===== config.mk =====
export PLATFORM = ihp-sg13g2
export DESIGN_NAME = esp_resp_parser
export DESIGN_NICKNAME = d
export VERILOG_FILES = /design/src/rtl/esp_resp_parser_pkg.sv /design/src/rtl/esp_resp_parser_kw_match.sv /design/src/rtl/esp_resp_parser.sv
export SDC_FILE = /design/constraint.sdc
export NUM_CORES = 1
export LEC_CHECK = 0
export BUFFER_PORTS_ARGS = -buffer_cell sg13g2_buf_2
export CAP_MARGIN = 20
export CORE_MARGIN = 22
export CORE_UTILIZATION = 55
export DETAILED_ROUTE_END_ITERATION = 10
export PLACE_DENSITY = 0.81
export SKIP_LAST_GASP = 1
export SLEW_MARGIN = 15
export SYNTH_ARGS = -nofsm -noshare
export SYNTH_HDL_FRONTEND = slang
export SYNTH_SLANG_ARGS = --single-unit

===== constraint.sdc =====
create_clock -name clk -period 3.5 [get_ports clk]
set_input_delay 0.175 -clock clk [delete_from_list [all_inputs] [get_ports clk]]
set_output_delay 0.175 -clock clk [all_outputs]
set_load 0.02 [all_outputs]

===== src/rtl/esp_resp_parser_pkg.sv =====
`default_nettype none
// ============================================================================
// Module  : esp_pkg
// Purpose : Shared constants for the ESP AT response parser: line control
//           characters, response-code encodings, keyword byte patterns and
//           the parser state type.
// Rev     : 1.0 - initial release
// ============================================================================
package esp_pkg;

  // Line control characters
  localparam logic [7:0] CHAR_CR = 8'h0D;
  localparam logic [7:0] CHAR_LF = 8'h0A;

  // resp_code encodings
  localparam logic [1:0] RESP_OTHER = 2'd0;
  localparam logic [1:0] RESP_OK    = 2'd1;
  localparam logic [1:0] RESP_ERROR = 2'd2;
  localparam logic [1:0] RESP_READY = 2'd3;

  // Keyword bytes, first character in the most significant byte
  localparam logic [15:0] KW_OK    = 16'h4F4B;         // "OK"
  localparam logic [39:0] KW_ERROR = 40'h4552524F52;   // "ERROR"
  localparam logic [39:0] KW_READY = 40'h7265616479;   // "ready"

  // Parser FSM states
  typedef enum logic [1:0] {
    ST_COLLECT  = 2'd0,
    ST_CLASSIFY = 2'd1,
    ST_HOLD     = 2'd2
  } parse_state_t;

endpackage : esp_pkg
`default_nettype wire


===== src/rtl/esp_resp_parser_kw_match.sv =====
`default_nettype none
// ============================================================================
// Module  : esp_kw_match
// Purpose : Combinational ESP AT keyword classifier. Compares the first five
//           line bytes against "OK", "ERROR" and "ready" with an exact length
//           match; overflowed lines are always OTHER.
// Rev     : 1.0 - initial release
// ============================================================================
module esp_kw_match
  import esp_pkg::*;
#(
  parameter int LEN_W = 7
) (
  input  logic [39:0]      head_i,      // bytes 0..4, byte 0 in [39:32]
  input  logic [LEN_W-1:0] len_i,
  input  logic             ovf_i,
  output logic [1:0]       resp_code_o
);

  // Exact-length, case-sensitive keyword compare
  always_comb begin
    resp_code_o = RESP_OTHER;
    if (!ovf_i) begin
      if ((len_i == LEN_W'(2)) && (head_i[39:24] == KW_OK)) begin
        resp_code_o = RESP_OK;
      end else if ((len_i == LEN_W'(5)) && (head_i == KW_ERROR)) begin
        resp_code_o = RESP_ERROR;
      end else if ((len_i == LEN_W'(5)) && (head_i == KW_READY)) begin
        resp_code_o = RESP_READY;
      end
    end
  end

endmodule : esp_kw_match
`default_nettype wire


===== src/rtl/esp_resp_parser.sv =====
`default_nettype none
// ============================================================================
// Module  : esp_resp_parser
// Purpose : Assembles LF-terminated ESP32 UART response lines into a local
//           buffer, classifies them and hands them to the command sequencer
//           over a valid/ready line handshake. Back-pressures the UART while
//           a completed line is held.
// Options : ESP_RESP_TIMEOUT_EN - discard a partial line after TIMEOUT_CYC
//           idle cycles and pulse line_timeout.
// Rev     : 1.0 - initial release
// ============================================================================
module esp_resp_parser
  import esp_pkg::*;
#(
  parameter int MAX_LEN     = 64,
  parameter int TIMEOUT_CYC = 1_000_000
) (
  input  logic                       clk,
  input  logic                       rst,
  input  logic [7:0]                 rx_data,
  input  logic                       rx_valid,
  output logic                       rx_ready,
  output logic                       line_valid,
  input  logic                       line_ready,
  output logic [$clog2(MAX_LEN):0]   line_len,
  output logic                       line_ovf,
  output logic [1:0]                 resp_code,
  input  logic [$clog2(MAX_LEN)-1:0] rd_addr,
  output logic [7:0]                 rd_data,
  output logic                       line_timeout
);

  localparam int AW    = $clog2(MAX_LEN);
  localparam int LEN_W = AW + 1;

  parse_state_t     state_q;
  logic [LEN_W-1:0] count_q;
  logic             ovf_q;
  logic             rx_ready_q;
  logic             line_valid_q;
  logic [LEN_W-1:0] line_len_q;
  logic             line_ovf_q;
  logic [1:0]       resp_code_q;
  logic [7:0]       line_buf_q [MAX_LEN];

  logic             w_rx_xfer;
  logic             w_is_data;
  logic             w_room;
  logic             w_wr_en;
  logic [1:0]       w_resp_code;
  logic [39:0]      w_head;

  // rx_ready_q is only ever set in COLLECT, so a transfer implies COLLECT
  assign w_rx_xfer = rx_valid & rx_ready_q;
  assign w_is_data = (rx_data != CHAR_CR) && (rx_data != CHAR_LF);
  assign w_room    = (count_q < LEN_W'(MAX_LEN));
  assign w_wr_en   = w_rx_xfer & w_is_data & w_room;
  assign w_head    = {line_buf_q[0], line_buf_q[1], line_buf_q[2],
                      line_buf_q[3], line_buf_q[4]};

  esp_kw_match #(
    .LEN_W (LEN_W)
  ) u_kw_match (
    .head_i      (w_head),
    .len_i       (count_q),
    .ovf_i       (ovf_q),
    .resp_code_o (w_resp_code)
  );

`ifdef ESP_RESP_TIMEOUT_EN
  localparam int TO_W = (TIMEOUT_CYC > 1) ? $clog2(TIMEOUT_CYC) : 1;
  logic [TO_W-1:0] idle_cnt_q;
  logic            line_timeout_q;
  assign line_timeout = line_timeout_q;
`else
  logic unused_timeout_cfg;
  assign unused_timeout_cfg = (TIMEOUT_CYC != 0);
  assign line_timeout       = 1'b0;
`endif

  // Line buffer storage; contents are only meaningful up to line_len
  always_ff @(posedge clk) begin
    if (w_wr_en) begin
      line_buf_q[count_q[AW-1:0]] <= rx_data;
    end
  end

  // Parser FSM with registered handshake and line outputs
  always_ff @(posedge clk or posedge rst) begin
    if (rst) begin
      state_q        <= ST_COLLECT;
      count_q        <= '0;
      ovf_q          <= 1'b0;
      rx_ready_q     <= 1'b0;
      line_valid_q   <= 1'b0;
      line_len_q     <= '0;
      line_ovf_q     <= 1'b0;
      resp_code_q    <= RESP_OTHER;
`ifdef ESP_RESP_TIMEOUT_EN
      idle_cnt_q     <= '0;
      line_timeout_q <= 1'b0;
`endif
    end else begin
`ifdef ESP_RESP_TIMEOUT_EN
      line_timeout_q <= 1'b0;
`endif
      case (state_q)
        ST_COLLECT: begin
          rx_ready_q <= 1'b1;
          if (w_rx_xfer) begin
`ifdef ESP_RESP_TIMEOUT_EN
            idle_cnt_q <= '0;
`endif
            if (rx_data == CHAR_LF) begin
              // Blank lines are swallowed; a non-empty line is closed
              if (count_q != '0) begin
                state_q    <= ST_CLASSIFY;
                rx_ready_q <= 1'b0;
              end
            end else if (rx_data != CHAR_CR) begin
              // Count saturates at MAX_LEN; excess bytes only flag overflow
              if (w_room) begin
                count_q <= count_q + 1'b1;
              end else begin
                ovf_q <= 1'b1;
              end
            end
          end
`ifdef ESP_RESP_TIMEOUT_EN
          else if (count_q != '0) begin
            if (idle_cnt_q == TO_W'(TIMEOUT_CYC - 1)) begin
              idle_cnt_q     <= '0;
              count_q        <= '0;
              ovf_q          <= 1'b0;
              line_timeout_q <= 1'b1;
            end else begin
              idle_cnt_q <= idle_cnt_q + 1'b1;
            end
          end
`endif
        end
        ST_CLASSIFY: begin
          resp_code_q  <= w_resp_code;
          line_len_q   <= count_q;
          line_ovf_q   <= ovf_q;
          line_valid_q <= 1'b1;
          state_q      <= ST_HOLD;
        end
        ST_HOLD: begin
          if (line_ready) begin
            count_q      <= '0;
            ovf_q        <= 1'b0;
            line_valid_q <= 1'b0;
            rx_ready_q   <= 1'b1;
            state_q      <= ST_COLLECT;
          end
        end
        default: begin
          state_q    <= ST_COLLECT;
          rx_ready_q <= 1'b0;
        end
      endcase
    end
  end

  assign rx_ready   = rx_ready_q;
  assign line_valid = line_valid_q;
  assign line_len   = line_len_q;
  assign line_ovf   = line_ovf_q;
  assign resp_code  = resp_code_q;
  assign rd_data    = line_buf_q[rd_addr];

endmodule : esp_resp_parser
`default_nettype wire

# Yosys cells after proc, flatten, opt, wreduce, memory -nomap -nowiden
# Memories as Yosys holds them, arrays and structs flattened.
# Index checks and enable logic that the tools add are counted.
# op_classes
n_addsub	1
order_cmp	1
eq_ne	18
mux	29
bitwise	4
n_reduce_logical	13
# ops
op	n
$eq A40 B39 Y1 const B	2
$mux W7	5
$eq A16 B15 Y1 const B	1
$mux W2	8
$ne A2 B2 Y1 const B	8
$ne A8 B4 Y1 const B	2
$pmux W7 S2	1
$reduce_and A6 Y1	2
$mux W1	11
$eq A8 B4 Y1 const B	1
$add A7 B1 Y7 const B	1
$eq A7 B2 Y1 const B	1
$eq A7 B3 Y1 const B	1
$lt A7 B7 Y1 const B	1
$reduce_bool A7 Y1	1
$pmux W2 S3	1
$logic_and A1 B1 Y1	4
$pmux W1 S2	2
$reduce_and A2 Y1	2
$reduce_and A4 Y1	1
$reduce_bool A2 Y1	2
$and A1 B1 Y1	3
$pmux W1 S3	1
$eq A2 B1 Y1 const B	1
3 further kinds	3
# word_totals
regBits	22
ram_bits	512
in_bits	18
out_inout_bits	21
word_cells	75
memories	1
# mem_list
memory	words	width	rd	rd_clocked_by_memory_dff	write_ports	line_no	text
line_buf_q	64	8	6	0	1	esp_resp_parser.sv:44	logic [7:0] line_buf_q [MAX_LEN];

# Longest topological paths before layout
# Gate-level depths: netlist (run 1).
# An unclocked memory read counts as a cell.
# logic_depth
depth_word	7
depth_mapped	10
mapped_depth_nobuf	6

# Hierarchy
# A second synthesis (run 1) with hierarchy kept.
# unflattened
hier_cells	1764
area_unflattened_um2	46470.1
# by_module_without_submodules
mod	instances	cells_each	area_each_um2	seq_area_each_um2
esp_resp_parser	1	1721	46018.3	26160.0
esp_kw_match	1	43	451.8	0.0

# Worst setup path before layout (run 1)
# Ideal clock, no wire load.
# synth_timing
path_type	input to output
startpoint	in rd_addr[2]
endpoint	out rd_data[4]
arrival_time_ns	1.221
required_time_ns	3.325
path_slack_ns	2.104
stages	7
path_buffers	3
cell_sequence	buf_8 buf_4 buf_4 mux4_1 mux4_1 o21ai_1 nand3_1
# synth_between
elab_chain_cells	1
# synth_rtl
item	line_no	text
start, declared	esp_resp_parser.sv:28	input logic [$clog2(MAX_LEN)-1:0] rd_addr,
$mem_v2 Z64 W8	n/a	
end, declared	esp_resp_parser.sv:29	output logic [7:0] rd_data,
# Every way passes these cells.

# Worst setup path after layout (run 1)
# layout_timing
startpoint	in rd_addr[0]
endpoint	out rd_data[6]
# Same word-level chain as after synthesis.

==> out/metrics.cfg, run 1 <==
[outcome]
status = complete, but fails checks
failed_checks = max-fanout violations

[grt]
grt-ovfl-total = 0
antenna_found_initial = 0
grt_pass1_vias = 16500
grt.total_usage_pct = 10.0
grt_max_degree = 17
grt_first_pass_wirelength_mm = 130

[timing]
fin_skew_ps = 7.69
slew_viol_final = 0
worst_slack_ps = 1210
worst_slew_pin_slew_ps = 764
hold_viol = 0
fin_crit_sh_pct = 65.5
tns_ps = 0
relSlewSlack_pct = 69.5
drv_fanout = 1
period_needed_ps = 2290
rsz0062_at_grt = no
max_clock_freq_mhz = 436
setup_viol = 0

[clock_tree]
h-tree-depth = 4
cts_hold_buf = 0
postCtsSetupBuffers = 0
cts_buffer_depth = 3
clk_latency_ps = 320
cts_tree = done
numCtsBuffers = 84
clkSinkCount = 534
cts_root_buf = buf_16
post_cts_resized = 0
clkTransAtPathRegs_ps = 20

[job]
maxCapViolations = 0

[logic_synthesis]
synth-seq-cells = 534
syn_inst = 1764
syn-cell-area_um2 = 46800
synth_top_area_share_pct = 56.0
synth.area.top_cells = dfrbpq_1 (56%), mux2_1 (21%), mux4_1 (11%)
synth.avg_cell_area_um2 = 26.5
synth_largest_area_cell = dfrbpq_1
yosysWarningCount = 1
seq_area_frac_synth_pct = 56.0
synth.distinct_cells = 36

[place]
io_buffer_count = 37
pre_cts_slack_ps = 1150
dpl.hpwl_mm = 63.9
gp_congestion = 0.479

[die]
fp.dieH_um = 336
coreArea_um2 = 83700
taps = 0
start_util_pct = 55.9
rows = 76
die_w_um = 336
io_pins = 39
die_area_um2 = 113000

[setup_path]
critical-path-max-stage-delay_ps = 290
critPathLaunchType = input pin
crit_required_ps = 3320
critical-path-slowest-cell = nor3_1
path_common_cell = buf_1
path_max_fanout = 8
cp-end-kind = primary output
path_cells = buf_2 -> buf_1 -> buf_1 -> buf_1 -> mux4_1 -> a21oi_1 -> o21ai_1 -> a221oi_1 -> nor3_1 -> buf_2
cp.arrival_ps = 2120
critPathKind = input pin to primary output

[pwr]
leakage_nw = 2270
ir_drop_v = 0.00676
power_density_nw_per_um2 = 352

[drt]
wirelength_mm = 87.1
drc = 0
ant_nets = 0
vias = 15200
wl_per_cell_um = 37.0
drtPass1Iterations = 5
via_per_inst = 6.43
drt_iter0_markers = 821

[finish]
fillers = 3623
diodes = 0
area_growth_pct = 15.3
nNetsFinal = 2362
drive_gt1_share_pct = 7.43

[worst_hold_path]
hold_class = input pin to flop

-- kinds of logic after synthesis --
logic type / after synthesis / share of synthesized area [%]
muxes: 666 / 31.7
DFF: 534 / 56.0
and+or+nand+nor: 244 / 4.94
buffers and inverters: 228 / 5.44
AOI/OAI and AO/OA: 89 / 1.91
other: 2 / 0.0310
xor gates and xnor gates: 1 / 0.0310
-- placed cells by master, fill, tap and decap left out, types with 2 or more instances in the layout --
cell,Yosys,layout
a21o_1,6,6
a21oi_1,26,26
a221oi_1,6,6
a22oi_1,18,18
and2_1,15,15
and3_1,3,3
and4_1,2,2
buf_1,80,154
buf_16,0,97
buf_2,33,42
dfrbpq_1,534,534
inv_1,14,14
inv_2,1,2
mux2_1,529,529
mux4_1,137,137
nand2_1,54,54
nand2_2,24,24
nand2b_1,33,33
nand3_1,12,12
nand3b_1,9,9
nand4_1,4,4
nor2_1,31,31
nor2b_1,16,16
nor3_1,9,9
nor3_2,4,4
nor4_1,12,12
nor4_2,5,5
o21ai_1,33,33
or2_1,4,4
or3_1,5,5
tiehi,1,512
-- layer usage --
layer   global-route usage (%)  vias up  wire length, µm
Metal4                   0.223       27             2060
Metal2                    24.2     7219            45800
Metal1                       -     7629                -
Metal3                    16.4      276            38800
Metal5                   0.167        -              455
-- final timing paths --
| check | start | end | slack (ps) | depth (start not counted) |
|---|---|---|---|---|
| min in group asynchronous | rst | state_q[1] | 170 | 2 |
| min reg2reg | resp_code[1] | resp_code[1] | 300 | 2 |
| max | rd_addr[0] | rd_data[6] | 1210 | 10 |
| min | line_ready | count_q[5] | 50 | 2 |
| max reg2reg | count_q[3] | line_buf_q[11][6] | 1560 | 5 |
| max in group asynchronous | rst | rx_ready | 2820 | 4 |
-- per-stage QoR --
step / util, % / hold slack [ps] / std cells / area, µm² / power (mW)
5_1_grt: 64.4 / 26.0 / 2356 / 53900 / 19.4
3_5_place_dp: 59.1 / 289 / 2258 / 49500 / 13.1
2_1_floorplan: - / 298 / 2275 / 50500 / 12.4
3_3_place_gp: 59.1 / 274 / 2258 / 49500 / 13.0
4_1_cts: 64.4 / 10.4 / 2356 / 53900 / 19.0
6_report: 64.4 / 51.4 / 2356 / 53900 / 19.0
-- state kept, by name (all words and copies together) (netlist names) --
name,count
count_q,7
line_buf_q,512
line_len,7
line_ovf,1
line_valid,1
ovf_q,1
resp_code,2
rx_ready,1
state_q,2
-- worst max-delay path, delay by kind of cell --
kind	cells	cell delay [ps]
AND/OR/NAND/NOR	1	290
buffers and inverters	5	970
AO/OA/AOI/OAI	3	510
multiplexers	1	160
-- cells in the mapped netlist --
cell / instances
nand2b_2: 1
mux4_1: 137
and4_1: 2
tielo: 1
a21o_1: 6
buf_8: 14
inv_1: 14
or3_1: 5
or2_1: 4
nand3_1: 12
tiehi: 1
nor4_2: 5
o21ai_1: 33
nor3_1: 9
nand2_1: 54
mux2_1: 529
a21oi_1: 26
nor3_2: 4
buf_2: 33
a22oi_1: 18
xnor2_1: 1
buf_1: 80
and2_1: 15
inv_2: 1
nor2_1: 31
nor2b_1: 16
and3_1: 3
a221oi_1: 6
buf_4: 86
or4_1: 1
nand2_2: 24
nand4_1: 4
dfrbpq_1: 534
nand3b_1: 9
nand2b_1: 33
nor4_1: 12
-- area by class of cell --
class | instances | area (µm²) | area share (%)
flip-flops and latches | 534 | 26200 | 48.5
clock inverters | 1 | 7.26 | 0.0135
multi-input cells | 1000 | 18000 | 33.5
repair buffers | 196 | 1500 | 2.78
clock buffers | 97 | 4400 | 8.16
inverters | 15 | 83.5 | 0.155
tie cells | 513 | 3720 | 6.91
-- report_power, final --
group	switching [mW]	internal [mW]	total (mW)
registers	0.611	10.3	10.9
clock network	1.89	4.02	5.91
logic	0.890	1.30	2.19
Power figures use the tool's default switching activity.
==> run 2: changes to the inputs <==
- PLACE_DENSITY: 0.81 -> 0.84
- clock period: 3.5 -> 2.11 ns (I/O delays scaled with it)
==> run 2 against run 1 <==
Net effect:
- the run still ends with max-fanout violations unresolved
- via count grew 2.2%
- clock skew is 3.4 ps higher
- critical path depth shrank 2
- critical endpoint is now line_buf_q[23][5]
==> out/metrics.cfg, run 2 (synthesized netlist as in run 1, its figures left out) <==
[drt]
drtPass1Iterations = 5
wl_metal4_mm = 3.11
vias = 15500
wl_metal3_mm = 39.2
ant_nets = 0
wl_metal2_mm = 46.3
wl_per_cell_um = 37.4
drc = 0
via_per_inst = 6.53
wirelength_mm = 88.8
drt_iter0_markers = 939

[pwr]
leakage_nw = 2260
power_density_nw_per_um2 = 582
ir_drop_v = 0.00627

[place]
pre_cts_slack_ps = 74.4
gp_congestion = 0.482
dpl.hpwl_mm = 64.1
post_dp_cell_area_um2 = 49900
io_buffer_count = 37

[setup_path]
critPathKind = input pin to flop
critical-path-slowest-cell = nor4_2
critical-path-max-stage-delay_ps = 680
cp.arrival_ps = 2270
path_common_cell = and2_1
path_buf_inv = 2
critPathLaunchType = input pin
path_max_fanout = 8
cpLargestDelayFamily = simple AND/OR/NAND/NOR gates
cp-end-kind = flop
path_cells = dlygate4sd3_1 -> buf_2 -> nor4_1 -> and2_1 -> and2_1 -> nor4_2 -> nand2_2 -> mux2_1
crit_required_ps = 2320

[grt]
grt.total_usage_pct = 10.3
grt-ovfl-total = 0
grt_max_degree = 17
antenna_found_initial = 0
grt_first_pass_wirelength_mm = 132
grt_pass1_vias = 16500

[clock_tree]
postCtsSetupBuffers = 0
h-tree-depth = 4
clkTransAtPathRegs_ps = 30
cts_tree = done
clk_latency_ps = 330
cts_root_buf = buf_16
numCtsBuffers = 84
clkSinkCount = 534
cts_buffer_depth = 3

[die]
io_pins = 39
rows = 76
start_util_pct = 55.9
die_w_um = 336
taps = 0
coreArea_um2 = 83700
die_area_um2 = 113000
fp.dieH_um = 336

[timing]
drv_fanout = 1
tns_ps = 0
hold_viol = 0
slew_viol_final = 0
fin_skew_ps = 11.1
worst_slew_pin_slew_ps = 791
relSlewSlack_pct = 68.4
worst_slack_ps = 44.7
fin_crit_sh_pct = 97.9
max_clock_freq_mhz = 484
setup_viol = 0
rsz0062_at_grt = no
period_needed_ps = 2070
holdWs_ps = 62.7

[finish]
diodes = 0
fillers = 3537
drive_gt1_share_pct = 8.86
nNetsFinal = 2377
post-route-util_pct = 65.0
layout.cells.most_common = dfrbpq_1
finalInstanceArea_um2 = 54400
area_growth_pct = 16.3
mostFrequentLayoutCells = dfrbpq_1 (534), mux2_1 (529), tiehi (512), mux4_1 (137), buf_1 (129)
largest_reg_flops = 512

[outcome]
failed_checks = max-fanout violations
status = complete, but fails checks

[job]
maxCapViolations = 0

[worst_hold_path]
hold_class = input pin to flop

-- run 2: cell types whose count changed in the layout (fill, tap and decap cells not counted) --
cell and delta:
buf_1 -25, buf_8 +14, buf_4 +11, buf_2 +10, dlygate4sd3_1 +5
-- run 2: area by class of cell --
| class | instances | area [µm²] | area share [%] |
|---|---|---|---|
| Inverter | 15 | 83.5 | 0.153 |
| Timing Repair Buffer | 211 | 1980 | 3.64 |
| Tie cell | 513 | 3720 | 6.85 |
| Clock inverter | 1 | 7.26 | 0.0133 |
| Sequential cell | 534 | 26200 | 48.1 |
| Multi-Input combinational cell | 1000 | 18000 | 33.2 |
| Clock buffer | 97 | 4400 | 8.09 |
-- run 2: worst paths after layout --
check	from	endpoint	slack [ps]	cells past startpoint
worst max-delay path	rx_data[7]	line_buf_q[23][5]	40	8
worst min-delay path	rx_data[4]	line_buf_q[17][4]	60	2
worst max register to register	rx_ready	line_buf_q[23][5]	250	5
worst min register to register	line_len[1]	line_len[1]	290	2
max in group asynchronous	rst	count_q[4]	1550	4
min in group asynchronous	rst	state_q[0]	90	2
-- run 2: repair_timing --
item,in CTS,in global routing
hold buffers,5,0
gates resized for setup,0,0
hold endpoints to repair,15,0
-- run 2: power breakdown --
part | total, mW | switching, mW | internal (mW)
clock | 9.85 | 3.18 | 6.67
sequential | 18.1 | 1.03 | 17.0
combinational | 3.72 | 1.54 | 2.19
total | 31.6 | 5.75 | 25.9
-- run 2: per-layer routing --
metal | global-route usage, % | share of wire [%] | vias to the layer above
Metal5 | 0.0638 | 0.20 | -
Metal4 | 0.360 | 3.5 | 7
Metal2 | 25.2 | 52 | 7397
Metal1 | - | - | 7656
Metal3 | 16.3 | 44 | 425
-- run 2: metrics by stage --
stage	cells	total power, mW
6_report	2371	31.6
3_3_place_gp	2268	21.5
2_1_floorplan	2275	20.6
5_1_grt	2371	32.4
3_5_place_dp	2268	21.7
4_1_cts	2371	31.6
==> run 3: changes to the inputs <==
- SYNTH_HIERARCHICAL: not set -> 1
==> run 3 against run 2 <==
Net effect:
- final area grew 0.23%
- register-to-register slack gained 50 ps
- final cell count grew 2.4%
- the run still ends with max-fanout violations unresolved
- critical path type unchanged
- largest power group unchanged
- sequential power grew 7%
- global-route usage grew 0.075 points
- via count grew 2.0%
- synthesized area shrank 0.60%
- clock-buffer cell count is the same
- worst hold slack lost 5.2 ps
- clock power is essentially flat
- sequential share of layout area shrank 0.11 points
- non-clock buffer count grew 45
==> out/metrics.cfg, run 3 <==
[setup_path]
cp.arrival_ps = 2100
cp-end-kind = flop
startpoint = rx_data[4]
critPathLaunchType = input pin
r2r_start = count_q[3]
critical-path-slowest-cell = nor2_2
path_max_fanout = 8
crit_required_ps = 2320
critPathKind = input pin to flop
critical-path-max-stage-delay_ps = 400
path_cells = dlygate4sd3_1 -> buf_2 -> nor4_1 -> and2_1 -> a21oi_2 -> nand4_1 -> buf_1 -> nor2_2 -> mux2_1

[grt]
grt.total_usage_pct = 10.3
antenna_found_initial = 0
grt_first_pass_wirelength_mm = 133
grt-ovfl-total = 0
grt_max_degree = 17
grt_pass1_vias = 16800

[timing]
drv_fanout = 1
worst_slew_pin_slew_ps = 585
period_needed_ps = 1900
tns_ps = 0
max_clock_freq_mhz = 528
setup_viol = 0
rsz0062_at_grt = no
slew_viol_final = 0
fin_skew_ps = 7.31
hold_viol = 0
relSlewSlack_pct = 76.7
fin_crit_sh_pct = 89.8

[drt]
drtPass1Iterations = 5
drt_iter0_markers = 877
wirelength_mm = 89.7
wl_per_cell_um = 37.0
drc = 0
wl_metal3_mm = 38.4
via_per_inst = 6.51
ant_nets = 0
vias = 15800
wl_metal4_mm = 3.30
wl_metal2_mm = 47.8

[die]
die_area_um2 = 112000
fp.dieH_um = 335
coreArea_um2 = 83400
start_util_pct = 55.7
io_pins = 39
taps = 0
die_w_um = 335
rows = 76

[logic_synthesis]
synth-seq-cells = 534
synth_ff_type = dfrbpq_1
netlist_top_cells_count = dfrbpq_1 (534), mux2_1 (532), mux4_1 (135)
synth.avg_cell_area_um2 = 26.3
synth.area.top_cells = dfrbpq_1 (56%), mux2_1 (21%), mux4_1 (11%)
synth_largest_area_cell = dfrbpq_1
yosysWarningCount = 4
synth.distinct_cells = 37
syn_inst = 1764
syn-cell-area_um2 = 46500
synth_top_area_share_pct = 56.3
seq_area_frac_synth_pct = 56.3
yosysMostFrequentCell = dfrbpq_1

[clock_tree]
numCtsBuffers = 84
clk_latency_ps = 330
cts_tree = done
clkTransAtPathRegs_ps = 20
postCtsSetupBuffers = 0
cts_hold_buf = 4
clkSinkCount = 534
post_cts_resized = 0
cts_root_buf = buf_16
cts_buffer_depth = 3
h-tree-depth = 4

[finish]
regArea_um2 = 26200
diodes = 0
multiInputGateArea_um2 = 17900
nNetsFinal = 2433
drive_gt1_share_pct = 8.03
mostFrequentLayoutCells = dfrbpq_1 (534), mux2_1 (532), tiehi (512), buf_1 (176), mux4_1 (135)
fin_cells = 2427
fillers = 3521
layout.cells.most_common = dfrbpq_1
area_growth_pct = 17.3
largest_reg_flops = 512

[place]
dpl.hpwl_mm = 64.9
io_buffer_count = 37
gp_congestion = 0.481
dp.cells = 2325

[outcome]
status = complete, but fails checks
failed_checks = max-fanout violations

[pwr]
power_density_nw_per_um2 = 622
leakage_nw = 2230
ir_drop_v = 0.00836

[worst_hold_path]
min-delay-start = rx_data[7]
hold_class = input pin to flop

[job]
maxCapViolations = 0

[run 3: cell types whose count changed in the layout (fill, tap and decap cells not counted), moves of 7 or more]
cell     previous run  this run
buf_1             129       176
nor2_1             31        69
nand2_1            54        31
nand2_2            24         3
nor2_2              0        12
buf_2              52        62
a21oi_1            26        17
a22oi_1            18         9
nand3_1            12        21
o21ai_1            33        42
and2_1             15         7
nor3_1              9        16
[run 3: cell type report]
| type | count | share of cell area, % |
|---|---|---|
| Tie cell | 513 | 6.83 |
| Timing Repair Buffer | 256 | 4.00 |
| Sequential cell | 534 | 48.0 |
| Multi-Input combinational cell | 1008 | 32.9 |
| Clock inverter | 1 | 0.0133 |
| Clock buffer | 97 | 8.07 |
| Inverter | 18 | 0.183 |
[run 3: final timing paths]
kind                                endpoint  slack [ps]  cells after the start
hold / removal             line_buf_q[11][7]          60                      2
hold reg to reg                  line_len[0]         290                      2
min in group asynchronous        line_len[0]         150                      2
setup / recovery           line_buf_q[58][0]         210                      9
setup reg to reg           line_buf_q[24][0]         300                      5
max in group asynchronous         count_q[6]        1660                      3
[run 3: worst max-delay path: cells and delay by family]
family	cells	cell delay, ps
simple gates	4	810
mux	1	250
compound gates	1	160
buf+inv	3	770
[run 3: report_power, final]
group / total, mW / switching [mW] / internal, mW
registers: 19.4 / 1.31 / 18.1
logic: 4.68 / 1.90 / 2.78
clock network: 9.84 / 3.17 / 6.67
total: 33.9 / 6.37 / 27.6
[run 3: logic make-up (layout without fill, tap and decap cells)]
kind of cell | count (synthesis) | count (layout) | synth area share [%]
flops | 534 | 534 | 56.3
other cells | 2 | 513 | 0.0312
mux | 668 | 668 | 31.9
buf+inv | 220 | 372 | 5.06
simple gates | 261 | 261 | 5.03
compound gates | 75 | 75 | 1.57
xor+xnor | 4 | 4 | 0.125
[run 3: metal layers]
layer / track usage (%) / vias up / share of wire, %
Metal5: 0.0822 / - / 0.25
Metal4: 0.285 / 15 / 3.7
Metal3: 16.0 / 438 / 43
Metal2: 26.1 / 7588 / 53
Metal1: - / 7756 / -
[run 3: through the flow]
step	instance area [µm²]	util, %	power [mW]	setup WS [ps]	hold WS, ps
2_1_floorplan	50200	-	22.6	752	221
3_3_place_gp	50000	60.0	23.7	236	275
3_5_place_dp	50000	60.0	24.0	235	280
4_1_cts	54500	65.3	33.9	221	12.3
5_1_grt	54500	65.3	34.8	133	20.2
6_report	54500	65.3	33.9	215	57.4
